===== config.mk =====
export PLATFORM = asap7
export DESIGN_NAME = output_port_arbiter_flat
export DESIGN_NICKNAME = d
export VERILOG_FILES = /design/src/rtl/output_port_arbiter_pkg.sv /design/src/rtl/output_port_arbiter_if.sv /design/src/rtl/output_port_arbiter_rr_pick.sv /design/src/rtl/output_port_arbiter.sv /design/src/flat_wrapper.sv
export SDC_FILE = /design/constraint.sdc
export NUM_CORES = 1
export LEC_CHECK = 0
export ABC_AREA = 0
export BUFFER_PORTS_ARGS = -buffer_cell BUFx3_ASAP7_75t_R
export CAP_MARGIN = 40
export CORE_MARGIN = 2.5
export CORE_UTILIZATION = 28
export CORNER = WC
export DETAILED_ROUTE_END_ITERATION = 7
export GPL_TIMING_DRIVEN = 1
export MAX_ROUTING_LAYER = M5
export SLEW_MARGIN = 15
export SYNTH_ARGS = -nofsm -noshare
export SYNTH_HDL_FRONTEND = slang
export SYNTH_SLANG_ARGS = --single-unit
export TNS_END_PERCENT = 1

===== constraint.sdc =====
# times in ps, capacitances in fF
create_clock -name clk -period 895 [get_ports clk]
set_clock_uncertainty 10 [all_clocks]
set_input_delay 44.75 -clock clk [delete_from_list [all_inputs] [get_ports clk]]
set_output_delay 44.75 -clock clk [all_outputs]
set_load 2 [all_outputs]

===== src/rtl/output_port_arbiter_pkg.sv =====
// Shared router constants for the per-output-port arbiter.
// Port numbering, packet-length width and arbiter state encoding.
package output_port_arbiter_pkg;

  localparam int NUM_PORTS = 5;

  localparam int PORT_N  = 0;
  localparam int PORT_E  = 1;
  localparam int PORT_S  = 2;
  localparam int PORT_W  = 3;
  localparam int PORT_PE = 4;

  localparam int PKT_LEN_W = 4;

  typedef enum logic {
    ARB_IDLE,
    ARB_XFER
  } arb_state_t;

endpackage


===== src/rtl/output_port_arbiter_if.sv =====
// Request/grant bundle between input ports and one output arbiter.
// master: req, pkt_len, out_ready; slave: grant, grant_idx, busy, pkt_done.
interface output_port_arbiter_if
  import output_port_arbiter_pkg::*;
#(
  parameter int NUM_REQ = NUM_PORTS,
  parameter int LEN_W   = PKT_LEN_W
) ();

  localparam int IDX_W = $clog2(NUM_REQ);

  logic [NUM_REQ-1:0] req;
  logic [LEN_W-1:0]   pkt_len [NUM_REQ];
  logic               out_ready;
  logic [NUM_REQ-1:0] grant;
  logic [IDX_W-1:0]   grant_idx;
  logic               busy;
  logic               pkt_done;

  modport master (
    output req,
    output pkt_len,
    output out_ready,
    input  grant,
    input  grant_idx,
    input  busy,
    input  pkt_done
  );

  modport slave (
    input  req,
    input  pkt_len,
    input  out_ready,
    output grant,
    output grant_idx,
    output busy,
    output pkt_done
  );

endinterface


===== src/rtl/output_port_arbiter_rr_pick.sv =====
// Rotated priority encoder: first set req bit at or above ptr, wrapping.
// Ports: req, ptr in; win (one-hot), win_idx, any out.
module rr_pick #(
  parameter int N = 5
) (
  input  logic [N-1:0]         req,
  input  logic [$clog2(N)-1:0] ptr,
  output logic [N-1:0]         win,
  output logic [$clog2(N)-1:0] win_idx,
  output logic                 any
);

  always_comb begin
    int j;
    win     = '0;
    win_idx = '0;
    any     = 1'b0;
    j       = 0;
    for (int i = 0; i < N; i++) begin
      j = int'(ptr) + i;
      if (j >= N) j = j - N;
      if (!any && req[j]) begin
        any     = 1'b1;
        win[j]  = 1'b1;
        win_idx = ($clog2(N))'(j);
      end
    end
  end

endmodule


===== src/rtl/output_port_arbiter.sv =====
// Round-robin packet arbiter for one router output link.
// Ports: clk, rst (sync, active-low), bus (slave side of the arbiter bundle).
module output_port_arbiter
  import output_port_arbiter_pkg::*;
#(
  parameter int NUM_REQ = NUM_PORTS,
  parameter int LEN_W   = PKT_LEN_W
) (
  input  logic                 clk,
  input  logic                 rst,
  output_port_arbiter_if.slave bus
);

  localparam int IDX_W = $clog2(NUM_REQ);
  localparam int CNT_W = LEN_W + 1;

  arb_state_t         state_q, state_d;
  logic [NUM_REQ-1:0] grant_q, grant_d;
  logic [IDX_W-1:0]   idx_q, idx_d;
  logic               busy_q, busy_d;
  logic               done_q, done_d;
  logic [IDX_W-1:0]   ptr_q, ptr_d;
  logic [CNT_W-1:0]   cnt_q, cnt_d;

  logic [NUM_REQ-1:0] win;
  logic [IDX_W-1:0]   win_idx;
  logic               win_any;
  logic [LEN_W-1:0]   win_len;
  logic [CNT_W-1:0]   len_ext;

  rr_pick #(.N(NUM_REQ)) u_pick (
    .req     (bus.req),
    .ptr     (ptr_q),
    .win     (win),
    .win_idx (win_idx),
    .any     (win_any)
  );

  // Length 0 stands for the full 2^LEN_W bytes.
  always_comb begin
    win_len = bus.pkt_len[win_idx];
    len_ext = (win_len == '0) ? CNT_W'(1 << LEN_W)
                              : {1'b0, win_len};
  end

  always_comb begin
    state_d = state_q;
    grant_d = grant_q;
    idx_d   = idx_q;
    busy_d  = busy_q;
    done_d  = 1'b0;
    ptr_d   = ptr_q;
    cnt_d   = cnt_q;
    unique case (state_q)
      ARB_IDLE: begin
        if (win_any) begin
          state_d = ARB_XFER;
          grant_d = win;
          idx_d   = win_idx;
          busy_d  = 1'b1;
          cnt_d   = len_ext;
        end
      end
      ARB_XFER: begin
        if (bus.out_ready) begin
          cnt_d = cnt_q - CNT_W'(1);
          if (cnt_q == CNT_W'(1)) begin
            state_d = ARB_IDLE;
            grant_d = '0;
            busy_d  = 1'b0;
            done_d  = 1'b1;
            ptr_d   = (idx_q == IDX_W'(NUM_REQ - 1))
                      ? '0 : idx_q + IDX_W'(1);
          end
        end
      end
      default: state_d = ARB_IDLE;
    endcase
  end

  always_ff @(posedge clk) begin
    if (!rst) begin
      state_q <= ARB_IDLE;
      grant_q <= '0;
      idx_q   <= '0;
      busy_q  <= 1'b0;
      done_q  <= 1'b0;
      ptr_q   <= '0;
      cnt_q   <= '0;
    end else begin
      state_q <= state_d;
      grant_q <= grant_d;
      idx_q   <= idx_d;
      busy_q  <= busy_d;
      done_q  <= done_d;
      ptr_q   <= ptr_d;
      cnt_q   <= cnt_d;
    end
  end

  assign bus.grant     = grant_q;
  assign bus.grant_idx = idx_q;
  assign bus.busy      = busy_q;
  assign bus.pkt_done  = done_q;

endmodule


===== src/flat_wrapper.sv =====
// flat-port wrapper written by rule: the top's interface ports become plain ports
module output_port_arbiter_flat import output_port_arbiter_pkg::*;
#(
  parameter int NUM_REQ = NUM_PORTS,
  parameter int LEN_W   = PKT_LEN_W
)
  (clk, rst, bus_req, bus_pkt_len, bus_out_ready, bus_grant, bus_grant_idx, bus_busy, bus_pkt_done);
  output_port_arbiter_if #(.NUM_REQ(NUM_REQ), .LEN_W(LEN_W)) bus_i ();
  input  logic clk;
  input  logic rst;
  input wire logic [$bits(bus_i.req)-1:0] bus_req;
  input wire logic [$bits(bus_i.pkt_len)-1:0] bus_pkt_len;
  input wire logic [$bits(bus_i.out_ready)-1:0] bus_out_ready;
  output wire logic [$bits(bus_i.grant)-1:0] bus_grant;
  output wire logic [$bits(bus_i.grant_idx)-1:0] bus_grant_idx;
  output wire logic [$bits(bus_i.busy)-1:0] bus_busy;
  output wire logic [$bits(bus_i.pkt_done)-1:0] bus_pkt_done;
  assign bus_i.req = bus_req;
  assign bus_i.pkt_len = {>>{bus_pkt_len}};
  assign bus_i.out_ready = bus_out_ready;
  assign bus_grant = bus_i.grant;
  assign bus_grant_idx = bus_i.grant_idx;
  assign bus_busy = bus_i.busy;
  assign bus_pkt_done = bus_i.pkt_done;
  output_port_arbiter #(.NUM_REQ(NUM_REQ), .LEN_W(LEN_W)) u_core (.clk(clk), .rst(rst), .bus(bus_i));
endmodule

==> results of run 1 <==
[per-layer routing]
layer	GRT usage	vias up	routed length (um)
M4	0.00822	35	74
M2	0.0939	1605	342
M7	-	-	0
M1	-	1197	-
M6	-	0	0
M5	0.0146	0	46
M3	0.0716	201	398
[stage by stage]
step | power, W | instances | hold WS [ps] | setup slack, ps
after floorplan | 0.0000766 | 317 | 77.9 | 164
after global placement | 0.0000823 | 416 | 90.7 | 83.0
after detailed placement | 0.0000821 | 416 | 90.8 | 75.6
after CTS | 0.0000933 | 420 | 7.32 | 72.5
after global routing | 0.0000969 | 420 | 9.74 | 32.3
final | 0.0000933 | 420 | 7.76 | 60.6
[cells in the mapped netlist, types with 2 or more instances]
| library cell | instances |
|---|---|
| OA211x2_ASAP7_75t_R | 16 |
| BUFx6f_ASAP7_75t_R | 3 |
| OAI21x1_ASAP7_75t_R | 11 |
| OA33x2_ASAP7_75t_R | 2 |
| NOR2x1_ASAP7_75t_R | 5 |
| AND3x1_ASAP7_75t_R | 22 |
| OR5x1_ASAP7_75t_R | 2 |
| OA22x2_ASAP7_75t_R | 4 |
| NAND2x1_ASAP7_75t_R | 21 |
| BUFx2_ASAP7_75t_R | 19 |
| AOI21x1_ASAP7_75t_R | 8 |
| AOI211x1_ASAP7_75t_R | 2 |
| OA21x2_ASAP7_75t_R | 15 |
| AND5x1_ASAP7_75t_R | 4 |
| AO32x1_ASAP7_75t_R | 9 |
| DFFHQNx1_ASAP7_75t_R | 19 |
| INVx1_ASAP7_75t_R | 36 |
| AOI221x1_ASAP7_75t_R | 2 |
| BUFx12f_ASAP7_75t_R | 2 |
| OR2x2_ASAP7_75t_R | 5 |
| AO221x1_ASAP7_75t_R | 5 |
| OA222x2_ASAP7_75t_R | 2 |
| AND2x2_ASAP7_75t_R | 27 |
| AO222x2_ASAP7_75t_R | 2 |
| BUFx3_ASAP7_75t_R | 7 |
| OR3x1_ASAP7_75t_R | 13 |
| AND4x1_ASAP7_75t_R | 6 |
| AO22x1_ASAP7_75t_R | 3 |
| OR4x1_ASAP7_75t_R | 2 |
| AO21x1_ASAP7_75t_R | 32 |
[cell families after synthesis]
family | count (synthesis) | share of synthesized area
fa+ha+maj | 1 | 0.00382
simple gates | 111 | 0.298
buf+inv | 68 | 0.134
compound gates | 116 | 0.394
xor+xnor | 2 | 0.00934
flops | 19 | 0.161
[worst max-delay path, cell delays in order, from the launching register on]
cell and delay, ps:
DFFHQNx1_ASAP7_75t_R 133, INVx3_ASAP7_75t_R 68, AND3x1_ASAP7_75t_R 70, AOI221x1_ASAP7_75t_R 29
AO32x1_ASAP7_75t_R 91, OA211x2_ASAP7_75t_R 86, OR3x1_ASAP7_75t_R 50, AOI211x1_ASAP7_75t_R 81
OA22x2_ASAP7_75t_R 64, OA222x2_ASAP7_75t_R 53, AND3x1_ASAP7_75t_R 37, OA211x2_ASAP7_75t_R 37
[flip-flops by register name, summed over array words and instances (netlist names)]
register	flops
u_core.cnt_q	5
u_core.state_q	1
u_core.ptr_q	3
u_core.bus.pkt_done	1
u_core.bus.busy	1
u_core.bus.grant	5
u_core.bus.grant_idx	3
[layout make-up]
type	instances	area [um2]	area share
clock buffers	4	0.379	0.00990
inverters	37	1.65	0.0430
multi-input cells	230	24.2	0.632
flip-flops and latches	19	5.54	0.145
well taps	80	2.33	0.0610
repair buffers	50	4.18	0.109
[worst paths after layout]
path | end | slack [ps] | depth (start not counted) | start
worst min-delay path | u_core.state_q | 8 | 2 | rst
worst min register to register | u_core.cnt_q[3] | 104 | 2 | u_core.cnt_q[3]
worst max register to register | u_core.cnt_q[4] | 61 | 11 | u_core.ptr_q[2]
worst max-delay path | u_core.cnt_q[4] | 61 | 11 | u_core.ptr_q[2]
[power by group through the flow]
stage / sequential, W / combinational (W) / clock, W
after floorplan: 0.0000265 / 0.0000502 / 0
after global placement: 0.0000275 / 0.0000548 / 0
after detailed placement: 0.0000275 / 0.0000546 / 0
after CTS: 0.0000268 / 0.0000547 / 0.0000118
after global routing: 0.0000270 / 0.0000576 / 0.0000123
final: 0.0000268 / 0.0000548 / 0.0000117
==> impl_results.html, run 1 <==
<table>
<tr><th>Metric</th><th>Value</th></tr>
<tr><th colspan="2">Clock network</th></tr>
<tr><td>Post-CTS sizing</td><td>0</td></tr>
<tr><td>Clock slew seen by the registers of the worst setup and hold paths</td><td>33 ps</td></tr>
<tr><td>Clock insertion delay at the later pin of the skew report</td><td>74 ps</td></tr>
<tr><td>Clock Tree Root</td><td>BUFx4_ASAP7_75t_R</td></tr>
<tr><td>Setup Fix Bufs, Post-CTS</td><td>0</td></tr>
<tr><td>Number of buffers inserted for hold repair after clock tree synthesis</td><td>0</td></tr>
<tr><td>Clock tree from TritonCTS</td><td>done</td></tr>
<tr><td>CTS H-tree lvls</td><td>1</td></tr>
<tr><td>Max Root-Sink Buffers</td><td>2</td></tr>
<tr><td>Num Clock Sinks</td><td>19</td></tr>
<tr><td>Clock buffers created by TritonCTS</td><td>3</td></tr>
<tr><th colspan="2">Global routing</th></tr>
<tr><td>First-pass GRT wire length</td><td>1370 um</td></tr>
<tr><td>Vias in the first global route</td><td>2,697</td></tr>
<tr><td>Largest net degree at the start of global routing</td><td>21</td></tr>
<tr><td>Tot GR Track Use</td><td>0.0504</td></tr>
<tr><td>Leftover overflow at the end of global routing</td><td>0</td></tr>
<tr><th colspan="2">Worst setup path</th></tr>
<tr><td>Worst setup EP type</td><td>flop</td></tr>
<tr><td>Classification of the worst setup path</td><td>flop to flop</td></tr>
<tr><td>CP required</td><td>940 ps</td></tr>
<tr><td>Largest fanout on the critical path</td><td>17</td></tr>
<tr><td>Kind of launch point of the worst setup path</td><td>flop</td></tr>
<tr><td>Critical path arrival</td><td>880 ps</td></tr>
<tr><th colspan="2">Synth</th></tr>
<tr><td>Netlist cell types</td><td>41</td></tr>
<tr><td>Flip-flop and latch count after synthesis</td><td>19</td></tr>
<tr><td>Mean area per synthesized cell</td><td>0.108 um2</td></tr>
<tr><td>Part of the Yosys area used for sequential elements</td><td>0.161</td></tr>
<tr><td>Count of yosys warnings during synthesis</td><td>1</td></tr>
<tr><td>Synthesized netlist cell count</td><td>317</td></tr>
<tr><td>Largest cells by area after synthesis</td><td>DFFHQNx1_ASAP7_75t_R 16%, AO21x1_ASAP7_75t_R 8.2%, AND2x2_ASAP7_75t_R 6.9%</td></tr>
<tr><td>Asr flop ratio synth</td><td>0</td></tr>
<tr><td>Proportion of netlist area held by the largest area contributor</td><td>0.161</td></tr>
<tr><td>Cell area after technology mapping</td><td>34.3 um2</td></tr>
<tr><td>Post-synth net total</td><td>345</td></tr>
<tr><td>Primary FF master, synth</td><td>DFFHQNx1_ASAP7_75t_R</td></tr>
<tr><td>Top cell type by total area after synthesis</td><td>DFFHQNx1_ASAP7_75t_R</td></tr>
<tr><th colspan="2">Layout</th></tr>
<tr><td>Commonest cells after routing, fill and taps aside</td><td>37 x BUFx3_ASAP7_75t_R, 36 x INVx1_ASAP7_75t_R, 32 x AO21x1_ASAP7_75t_R</td></tr>
<tr><td>Number of antenna repair diodes</td><td>0</td></tr>
<tr><td>Cell area after layout</td><td>38.3 um2</td></tr>
<tr><td>Util after Layout</td><td>0.322</td></tr>
<tr><td>Share of cells above drive strength 1</td><td>0.403</td></tr>
<tr><td>Layout Nets</td><td>369</td></tr>
<tr><td>FILL cells</td><td>569</td></tr>
<tr><td>Area overhead of the layout relative to synthesis</td><td>11.5%</td></tr>
<tr><td>Leading cell type in the layout, fill and taps excluded</td><td>BUFx3_ASAP7_75t_R</td></tr>
<tr><th colspan="2">Placement</th></tr>
<tr><td>Count of buffers from port buffering</td><td>37</td></tr>
<tr><td>Detail Placement HPWL</td><td>707 um</td></tr>
<tr><td>GPL Wtd Cong</td><td>0.628</td></tr>
<tr><td>Total cell area at the placement stage</td><td>37.9 um2</td></tr>
<tr><th colspan="2">Drt</th></tr>
<tr><td>Via count</td><td>3,038</td></tr>
<tr><td>Number of design-rule violations left by the first detailed-router iteration</td><td>134</td></tr>
<tr><td>Routed WL</td><td>861 um</td></tr>
<tr><td>Number of iterations in the first detailed-routing pass</td><td>4</td></tr>
<tr><td>Antenna viol nets, final</td><td>0</td></tr>
<tr><td>Mean routed wirelength per cell</td><td>2.05 um</td></tr>
<tr><td>Vias per Instance</td><td>7.23</td></tr>
<tr><td>Drt drc</td><td>0</td></tr>
<tr><th colspan="2">Power and ir drop</th></tr>
<tr><td>Largest voltage drop on the vdd net</td><td>0.00129 V</td></tr>
<tr><td>Leakage power</td><td>478 nW</td></tr>
<tr><td>Power share of the clock group</td><td>0.125</td></tr>
<tr><td>Logic pwr share</td><td>0.588</td></tr>
<tr><td>Fraction of power consumed by sequential logic</td><td>0.287</td></tr>
<tr><td>Power density over the cells</td><td>2440 mW/mm2</td></tr>
<tr><td>Switching power summed over all nets</td><td>0.0000355 W</td></tr>
<tr><td>P_int</td><td>0.0000574 W</td></tr>
<tr><td>Net switching share of the total power</td><td>0.380</td></tr>
<tr><th colspan="2">Timing</th></tr>
<tr><td>Worst-case headroom to the max-slew limit</td><td>0.497</td></tr>
<tr><td>Min Clock Period, post-route</td><td>834 ps</td></tr>
<tr><td>Setup repair after global routing missed its margin</td><td>false</td></tr>
<tr><td>Least-Margin Pin Slew</td><td>161 ps</td></tr>
<tr><td>Total negative setup slack</td><td>0 ps</td></tr>
<tr><td>Highest clock rate</td><td>1200 MHz</td></tr>
<tr><td>Final period utilization</td><td>0.932</td></tr>
<tr><td>Final Hold Vio Count</td><td>0</td></tr>
<tr><td>Final setup vio count</td><td>0</td></tr>
<tr><td>Number of max-slew violations in the final report</td><td>0</td></tr>
<tr><th colspan="2">Floorplanning</th></tr>
<tr><td>Die ar.</td><td>258 um2</td></tr>
<tr><td>Std-Cell Core Area</td><td>119 um2</td></tr>
<tr><td>Initial cell density of the core</td><td>0.289</td></tr>
<tr><td>Die outline height</td><td>16.1 um</td></tr>
<tr><td>Number of placement rows</td><td>40</td></tr>
<tr><td>Die boundary width</td><td>16.1 um</td></tr>
<tr><td>I/O pin cnt</td><td>38</td></tr>
<tr><th colspan="2">Run status</th></tr>
<tr><td>Result of the run</td><td>finished clean</td></tr>
<tr><th colspan="2">Min path</th></tr>
<tr><td>Hold crit path type</td><td>input pin to flop</td></tr>
<tr><th colspan="2">Job</th></tr>
<tr><td>Max-cap check violation count</td><td>0</td></tr>
</table>
No activity file was read; power rests on OpenSTA's default activity.
==> run 2: changes to the inputs <==
BUFFER_PORTS_ARGS = -buffer_cell BUFx4_ASAP7_75t_R   (was -buffer_cell BUFx3_ASAP7_75t_R)
HOLD_SLACK_MARGIN = 6.0   (was default)
==> run 2 against run 1 <==
Effect of this change: worst hold slack gained 8.5 ps; clock-buffer cell count is the same; worst setup slack lost 9.8 ps; sequential cell count is the same; routed wire length grew 3.3%; global-route usage is essentially flat.
==> impl_results.html, run 2 (synthesis results as in run 1) <==
<table>
<tr><th>Metric</th><th>Value</th></tr>
<tr><th colspan="2">Run status</th></tr>
<tr><td>Result of the run</td><td>finished clean (unchanged)</td></tr>
<tr><th colspan="2">Worst setup path</th></tr>
<tr><td>Cell with the biggest individual delay on the critical path</td><td>DFFHQNx1_ASAP7_75t_R (unchanged)</td></tr>
<tr><td>Largest delay contributor family on the critical path</td><td>compound AO/OA/AOI/OAI gates (unchanged)</td></tr>
<tr><td>Kind of launch point of the worst setup path</td><td>flop (unchanged)</td></tr>
<tr><td>CP required</td><td>941 ps (was 940 ps)</td></tr>
<tr><td>Worst setup EP type</td><td>flop (unchanged)</td></tr>
<tr><td>Cells along the critical path</td><td>INVx3, BUFx2, MAJx2, OR2x2, AO32x1, OA211x2, OR3x1, AOI211x1, OA22x2, OA222x2, AND3x1, OA211x2 (was INVx3, AND3x1, AOI221x1, AO32x1, OA211x2, OR3x1, AOI211x1, OA22x2, OA222x2, AND3x1, OA211x2)</td></tr>
<tr><td>Most repeated library cell on the critical path</td><td>OA211x2_ASAP7_75t_R</td></tr>
<tr><td>Classification of the worst setup path</td><td>flop to flop (unchanged)</td></tr>
<tr><td>Critical path's largest stage delay</td><td>141 ps (was 133 ps)</td></tr>
<tr><td>Critical path arrival</td><td>890 ps (was 880 ps)</td></tr>
<tr><td>Number of buffers and inverters on the critical path</td><td>2 (was 1)</td></tr>
<tr><td>Largest fanout on the critical path</td><td>9 (was 17)</td></tr>
<tr><th colspan="2">Floorplanning</th></tr>
<tr><td>Initial cell density of the core</td><td>0.289 (unchanged)</td></tr>
<tr><td>Std-Cell Core Area</td><td>119 um2 (unchanged)</td></tr>
<tr><td>Die outline height</td><td>16.1 um (unchanged)</td></tr>
<tr><td>Number of placement rows</td><td>40 (unchanged)</td></tr>
<tr><td>I/O pin cnt</td><td>38 (unchanged)</td></tr>
<tr><td>Die ar.</td><td>258 um2 (unchanged)</td></tr>
<tr><td>Die boundary width</td><td>16.1 um (unchanged)</td></tr>
<tr><th colspan="2">Layout</th></tr>
<tr><td>Area overhead of the layout relative to synthesis</td><td>13.5% (was 11.5%)</td></tr>
<tr><td>Layout Nets</td><td>368 (was 369)</td></tr>
<tr><td>FILL cells</td><td>572 (was 569)</td></tr>
<tr><td>Leading cell type in the layout, fill and taps excluded</td><td>BUFx4_ASAP7_75t_R (was BUFx3_ASAP7_75t_R)</td></tr>
<tr><td>Share of cells above drive strength 1</td><td>0.401 (was 0.403)</td></tr>
<tr><td>Util after Layout</td><td>0.328 (was 0.322)</td></tr>
<tr><td>Number of antenna repair diodes</td><td>0 (unchanged)</td></tr>
<tr><td>Commonest cells after routing, fill and taps aside</td><td>40 x BUFx4_ASAP7_75t_R, 36 x INVx1_ASAP7_75t_R, 32 x AO21x1_ASAP7_75t_R (was 37 x BUFx3_ASAP7_75t_R, 36 x INVx1_ASAP7_75t_R, 32 x AO21x1_ASAP7_75t_R)</td></tr>
<tr><th colspan="2">Power and ir drop</th></tr>
<tr><td>Leakage power</td><td>497 nW (was 478 nW)</td></tr>
<tr><td>Net switching share of the total power</td><td>0.368 (was 0.380)</td></tr>
<tr><td>Power share of the clock group</td><td>0.152 (was 0.125)</td></tr>
<tr><td>Power Total</td><td>0.0000971 W (was 0.0000933 W)</td></tr>
<tr><td>Power density over the cells</td><td>2490 mW/mm2 (was 2440 mW/mm2)</td></tr>
<tr><td>Fraction of power consumed by sequential logic</td><td>0.273 (was 0.287)</td></tr>
<tr><td>P_int</td><td>0.0000609 W (was 0.0000574 W)</td></tr>
<tr><td>Largest voltage drop on the vdd net</td><td>0.00127 V (was 0.00129 V)</td></tr>
<tr><td>Logic pwr share</td><td>0.575 (was 0.588)</td></tr>
<tr><td>Switching power summed over all nets</td><td>0.0000358 W (was 0.0000355 W)</td></tr>
<tr><th colspan="2">Drt</th></tr>
<tr><td>Number of iterations in the first detailed-routing pass</td><td>4 (unchanged)</td></tr>
<tr><td>Top layer used by detailed routing</td><td>M5 (unchanged)</td></tr>
<tr><td>M4 wire length</td><td>85 um (was 74 um)</td></tr>
<tr><td>Antenna viol nets, final</td><td>0 (unchanged)</td></tr>
<tr><td>Via count</td><td>3,062 (was 3,038)</td></tr>
<tr><td>WL M3</td><td>420 um (was 398 um)</td></tr>
<tr><td>Mean routed wirelength per cell</td><td>2.12 um (was 2.05 um)</td></tr>
<tr><td>Drt drc</td><td>0 (unchanged)</td></tr>
<tr><td>Vias per Instance</td><td>7.31 (was 7.23)</td></tr>
<tr><td>Routed WL</td><td>889 um (was 861 um)</td></tr>
<tr><td>Number of design-rule violations left by the first detailed-router iteration</td><td>84 (was 134)</td></tr>
<tr><td>M2 layer wirelength in the final routing</td><td>341 um (was 342 um)</td></tr>
<tr><th colspan="2">Placement</th></tr>
<tr><td>Count of buffers from port buffering</td><td>37 (unchanged)</td></tr>
<tr><td>Detail Placement HPWL</td><td>709 um (was 707 um)</td></tr>
<tr><td>GPL Wtd Cong</td><td>0.625 (was 0.628)</td></tr>
<tr><th colspan="2">Clock network</th></tr>
<tr><td>Setup Fix Bufs, Post-CTS</td><td>0 (unchanged)</td></tr>
<tr><td>Number of buffers inserted for hold repair after clock tree synthesis</td><td>0 (unchanged)</td></tr>
<tr><td>Num Clock Sinks</td><td>19 (unchanged)</td></tr>
<tr><td>Clock insertion delay at the later pin of the skew report</td><td>75 ps (was 74 ps)</td></tr>
<tr><td>CTS H-tree lvls</td><td>1 (unchanged)</td></tr>
<tr><td>Clock Tree Root</td><td>BUFx4_ASAP7_75t_R (unchanged)</td></tr>
<tr><td>Max Root-Sink Buffers</td><td>2 (unchanged)</td></tr>
<tr><td>Post-CTS sizing</td><td>0 (unchanged)</td></tr>
<tr><td>Clock buffers created by TritonCTS</td><td>3 (unchanged)</td></tr>
<tr><td>Clock tree from TritonCTS</td><td>done (unchanged)</td></tr>
<tr><td>Clock slew seen by the registers of the worst setup and hold paths</td><td>35 ps (was 33 ps)</td></tr>
<tr><th colspan="2">Timing</th></tr>
<tr><td>Number of max-slew violations in the final report</td><td>0 (unchanged)</td></tr>
<tr><td>Total negative setup slack</td><td>0 ps (unchanged)</td></tr>
<tr><td>Least-Margin Pin Slew</td><td>159 ps (was 161 ps)</td></tr>
<tr><td>Final Hold Vio Count</td><td>0 (unchanged)</td></tr>
<tr><td>Worst-case headroom to the max-slew limit</td><td>0.503 (was 0.497)</td></tr>
<tr><td>Final period utilization</td><td>0.943 (was 0.932)</td></tr>
<tr><td>Setup repair after global routing missed its margin</td><td>false (unchanged)</td></tr>
<tr><td>Highest clock rate</td><td>1180 MHz (was 1200 MHz)</td></tr>
<tr><td>Min Clock Period, post-route</td><td>844 ps (was 834 ps)</td></tr>
<tr><td>Final setup vio count</td><td>0 (unchanged)</td></tr>
<tr><th colspan="2">Global routing</th></tr>
<tr><td>Leftover overflow at the end of global routing</td><td>0 (unchanged)</td></tr>
<tr><td>Tot GR Track Use</td><td>0.0507 (was 0.0504)</td></tr>
<tr><td>Largest net degree at the start of global routing</td><td>32 (was 21)</td></tr>
<tr><td>Vias in the first global route</td><td>2,696 (was 2,697)</td></tr>
<tr><td>First-pass GRT wire length</td><td>1380 um (was 1370 um)</td></tr>
<tr><th colspan="2">Min path</th></tr>
<tr><td>Hold crit path type</td><td>input pin to flop (unchanged)</td></tr>
<tr><th colspan="2">Job</th></tr>
<tr><td>Max-cap check violation count</td><td>0 (unchanged)</td></tr>
</table>
[run 2: worst paths after layout]
check / start / endpoint / slack [ps] / depth (start not counted)
worst max-delay path: u_core.ptr_q[2] / u_core.cnt_q[4] / 51 / 12
worst min-delay path: rst / u_core.bus.pkt_done / 16 / 2
worst max register to register: u_core.ptr_q[2] / u_core.cnt_q[4] / 51 / 12
worst min register to register: u_core.cnt_q[3] / u_core.cnt_q[3] / 101 / 2
[run 2: power groups by stage]
stage	registers, W	clock network, W	logic, W
finish	0.0000265	0.0000148	0.0000558
global route	0.0000267	0.0000155	0.0000586
CTS	0.0000265	0.0000150	0.0000556
detailed placement	0.0000273	0	0.0000555
global placement	0.0000272	0	0.0000556
floorplan	0.0000265	0	0.0000502
[run 2: routing by layer]
layer | up-vias | GRT usage
M3 | 216 | 0.0737
M4 | 33 | 0.00808
M1 | 1195 | -
M6 | 0 | -
M2 | 1618 | 0.0944
M7 | - | -
M5 | 0 | 0.0128
[run 2: cell type report]
cell class,instances,area (um2),share of cell area
clock buffers,4,0.510,0.0131
inverters,37,1.65,0.0423
multi-input cells,230,24.2,0.620
flip-flops and latches,19,5.54,0.142
well taps,80,2.33,0.0598
repair buffers,49,4.77,0.122
[run 2: worst reg2reg max path: cells and delay by family (launching register included)]
family | cells | stage delay, ps
AO/OA/AOI/OAI | 6 | 383
adder cells (fa/ha/maj) | 1 | 55
buffers and inverters | 2 | 113
flip-flops | 1 | 141
AND/OR/NAND/NOR | 3 | 123
[run 2: stage by stage]
stage / hold slack (ps) / cell area (um2) / instances / worst slack (ps)
after floorplan: 77.9 / 34.3 / 317 / 164
after global placement: 101 / 38.5 / 415 / 80.8
after detailed placement: 101 / 38.5 / 415 / 62.6
after CTS: 15.1 / 39.0 / 419 / 57.5
after global routing: 15.7 / 39.0 / 419 / 23.0
final: 16.3 / 39.0 / 419 / 50.7
==> run 3: changes to the inputs <==
clock period = 925 ps   (was 895 ps; I/O delays follow)
==> run 3 against run 2 <==
Effect of this change: die area is the same; largest power group unchanged; sequential cell count is the same; cell count shrank 0.48%; highest routed layer unchanged; power shrank 3.7%; sequential share of layout area grew 0.091 points; fmax is essentially flat; critical path type unchanged.
==> impl_results.html, run 3 (synthesis results as in run 1) <==
<table>
<tr><th>Metric</th><th>Value</th></tr>
<tr><th colspan="2">Clock network</th></tr>
<tr><td>Clock slew seen by the registers of the worst setup and hold paths</td><td>36 ps (was 35 ps)</td></tr>
<tr><td>Clock Tree Root</td><td>BUFx4_ASAP7_75t_R (unchanged)</td></tr>
<tr><td>Clock buffers created by TritonCTS</td><td>3 (unchanged)</td></tr>
<tr><td>Setup Fix Bufs, Post-CTS</td><td>0 (unchanged)</td></tr>
<tr><td>Number of buffers inserted for hold repair after clock tree synthesis</td><td>0 (unchanged)</td></tr>
<tr><td>Num Clock Sinks</td><td>19 (unchanged)</td></tr>
<tr><td>Clock insertion delay at the later pin of the skew report</td><td>75 ps (about the same)</td></tr>
<tr><td>Max Root-Sink Buffers</td><td>2 (unchanged)</td></tr>
<tr><td>Post-CTS sizing</td><td>0 (unchanged)</td></tr>
<tr><td>CTS H-tree lvls</td><td>1 (unchanged)</td></tr>
<tr><td>Clock tree from TritonCTS</td><td>done (unchanged)</td></tr>
<tr><th colspan="2">Timing</th></tr>
<tr><td>Total negative setup slack</td><td>0 ps (unchanged)</td></tr>
<tr><td>Worst-case headroom to the max-slew limit</td><td>0.519 (was 0.503)</td></tr>
<tr><td>Final setup vio count</td><td>0 (unchanged)</td></tr>
<tr><td>Highest clock rate</td><td>1180 MHz (about the same)</td></tr>
<tr><td>Number of max-slew violations in the final report</td><td>0 (unchanged)</td></tr>
<tr><td>Least-Margin Pin Slew</td><td>154 ps (was 159 ps)</td></tr>
<tr><td>Min Clock Period, post-route</td><td>845 ps (was 844 ps)</td></tr>
<tr><td>Final Hold Vio Count</td><td>0 (unchanged)</td></tr>
<tr><td>Setup repair after global routing missed its margin</td><td>false (unchanged)</td></tr>
<tr><td>Final period utilization</td><td>0.913 (was 0.943)</td></tr>
<tr><th colspan="2">Drt</th></tr>
<tr><td>Routed WL</td><td>868 um (was 889 um)</td></tr>
<tr><td>Drt drc</td><td>0 (unchanged)</td></tr>
<tr><td>Vias per Instance</td><td>7.21 (was 7.31)</td></tr>
<tr><td>Antenna viol nets, final</td><td>0 (unchanged)</td></tr>
<tr><td>WL M3</td><td>401 um (was 420 um)</td></tr>
<tr><td>Number of iterations in the first detailed-routing pass</td><td>4 (unchanged)</td></tr>
<tr><td>M4 wire length</td><td>68 um (was 85 um)</td></tr>
<tr><td>Via count</td><td>3,005 (was 3,062)</td></tr>
<tr><td>M2 layer wirelength in the final routing</td><td>357 um (was 341 um)</td></tr>
<tr><td>Number of design-rule violations left by the first detailed-router iteration</td><td>120 (was 84)</td></tr>
<tr><td>Mean routed wirelength per cell</td><td>2.08 um (was 2.12 um)</td></tr>
<tr><th colspan="2">Placement</th></tr>
<tr><td>Detail Placement HPWL</td><td>717 um (was 709 um)</td></tr>
<tr><td>Total cell area at the placement stage</td><td>38.2 um2 (was 38.5 um2)</td></tr>
<tr><td>Count of buffers from port buffering</td><td>37 (unchanged)</td></tr>
<tr><td>GPL Wtd Cong</td><td>0.619 (was 0.625)</td></tr>
<tr><th colspan="2">Layout</th></tr>
<tr><td>Cell area after layout</td><td>38.7 um2 (was 39.0 um2)</td></tr>
<tr><td>Area overhead of the layout relative to synthesis</td><td>12.8% (was 13.5%)</td></tr>
<tr><td>Layout Nets</td><td>366 (was 368)</td></tr>
<tr><td>Number of antenna repair diodes</td><td>0 (unchanged)</td></tr>
<tr><td>Commonest cells after routing, fill and taps aside</td><td>40 x BUFx4_ASAP7_75t_R, 36 x INVx1_ASAP7_75t_R, 32 x AO21x1_ASAP7_75t_R (unchanged)</td></tr>
<tr><td>Util after Layout</td><td>0.326 (was 0.328)</td></tr>
<tr><td>Share of cells above drive strength 1</td><td>0.398 (was 0.401)</td></tr>
<tr><td>Leading cell type in the layout, fill and taps excluded</td><td>BUFx4_ASAP7_75t_R (unchanged)</td></tr>
<tr><th colspan="2">Floorplanning</th></tr>
<tr><td>Std-Cell Core Area</td><td>119 um2 (unchanged)</td></tr>
<tr><td>Die outline height</td><td>16.1 um (unchanged)</td></tr>
<tr><td>Initial cell density of the core</td><td>0.289 (unchanged)</td></tr>
<tr><td>Number of placement rows</td><td>40 (unchanged)</td></tr>
<tr><td>Die ar.</td><td>258 um2 (unchanged)</td></tr>
<tr><td>Die boundary width</td><td>16.1 um (unchanged)</td></tr>
<tr><td>I/O pin cnt</td><td>38 (unchanged)</td></tr>
<tr><th colspan="2">Global routing</th></tr>
<tr><td>Tot GR Track Use</td><td>0.0512 (was 0.0507)</td></tr>
<tr><td>Leftover overflow at the end of global routing</td><td>0 (unchanged)</td></tr>
<tr><td>Vias in the first global route</td><td>2,789 (was 2,696)</td></tr>
<tr><td>Largest net degree at the start of global routing</td><td>21 (was 32)</td></tr>
<tr><td>First-pass GRT wire length</td><td>1380 um (about the same)</td></tr>
<tr><th colspan="2">Worst setup path</th></tr>
<tr><td>Classification of the worst setup path</td><td>flop to flop (unchanged)</td></tr>
<tr><td>Critical path arrival</td><td>890 ps (about the same)</td></tr>
<tr><td>Largest fanout on the critical path</td><td>13 (was 9)</td></tr>
<tr><td>Kind of launch point of the worst setup path</td><td>flop (unchanged)</td></tr>
<tr><td>Worst setup EP type</td><td>flop (unchanged)</td></tr>
<tr><td>CP required</td><td>970 ps (was 941 ps)</td></tr>
<tr><th colspan="2">Job</th></tr>
<tr><td>Max-cap check violation count</td><td>0 (unchanged)</td></tr>
<tr><th colspan="2">Power and ir drop</th></tr>
<tr><td>Power density over the cells</td><td>2410 mW/mm2 (was 2490 mW/mm2)</td></tr>
<tr><td>Largest voltage drop on the vdd net</td><td>0.00123 V (was 0.00127 V)</td></tr>
<tr><td>Leakage power</td><td>490 nW (was 497 nW)</td></tr>
<tr><td>Power Total</td><td>0.0000935 W (was 0.0000971 W)</td></tr>
<tr><th colspan="2">Min path</th></tr>
<tr><td>Hold crit path type</td><td>input pin to flop (unchanged)</td></tr>
<tr><th colspan="2">Run status</th></tr>
<tr><td>Result of the run</td><td>finished clean (unchanged)</td></tr>
</table>
==> run 3: report_power, final <==
group / switching (W) / internal [W] / leakage (nW)
logic: 0.0000256 / 0.0000275 / 429
clock network: 0.00000624 / 0.00000812 / 9.19
registers: 0.00000250 / 0.0000231 / 51.8
==> run 3: worst max-delay path, cell delays in order, from the launching register on <==
cell and delay [ps]:
DFFHQNx1_ASAP7_75t_R 136, BUFx2_ASAP7_75t_R 78, AND2x2_ASAP7_75t_R 52, AOI221x1_ASAP7_75t_R 26
AO32x1_ASAP7_75t_R 94, BUFx2_ASAP7_75t_R 60, AND5x1_ASAP7_75t_R 61, AO221x1_ASAP7_75t_R 69
OR3x1_ASAP7_75t_R 65, OA211x2_ASAP7_75t_R 65, OA31x2_ASAP7_75t_R 42, OAI21x1_ASAP7_75t_R 18
OA211x2_ASAP7_75t_R 43
==> run 3: stage by stage <==
stage	instances	hold WS (ps)	worst slack [ps]
2_1_floorplan	317	79.4	194
3_3_place_gp	413	98.4	83.9
3_5_place_dp	413	99.5	89.7
4_1_cts	417	16.4	84.2
5_1_grt	417	15.1	52.9
6_report	417	16.6	80.2
==> run 3: final timing paths <==
path | startpoint | endpoint | slack, ps | cells past startpoint
setup / recovery | u_core.ptr_q[2] | u_core.cnt_q[0] | 80 | 12
hold / removal | rst | u_core.bus.pkt_done | 17 | 2
setup reg to reg | u_core.ptr_q[2] | u_core.cnt_q[0] | 80 | 12
hold reg to reg | u_core.cnt_q[3] | u_core.cnt_q[3] | 99 | 2
==> run 3: area by class of cell <==
| type | instances | area, um2 |
|---|---|---|
| Tap cell | 80 | 2.33 |
| Sequential cell | 19 | 5.54 |
| Inverter | 37 | 1.65 |
| Clock buffer | 4 | 0.510 |
| Timing Repair Buffer | 47 | 4.52 |
| Fill cell | 592 | 80.2 |
| Multi-Input combinational cell | 230 | 24.2 |
==> run 3: metal layers <==
layer,vias to the layer above,global-route usage,share of wire
M4,31,0.00927,0.078
M2,1608,0.0932,0.41
M3,175,0.0751,0.46
M7,-,-,0
M1,1191,-,-
M6,0,-,0
M5,0,0.0134,0.047
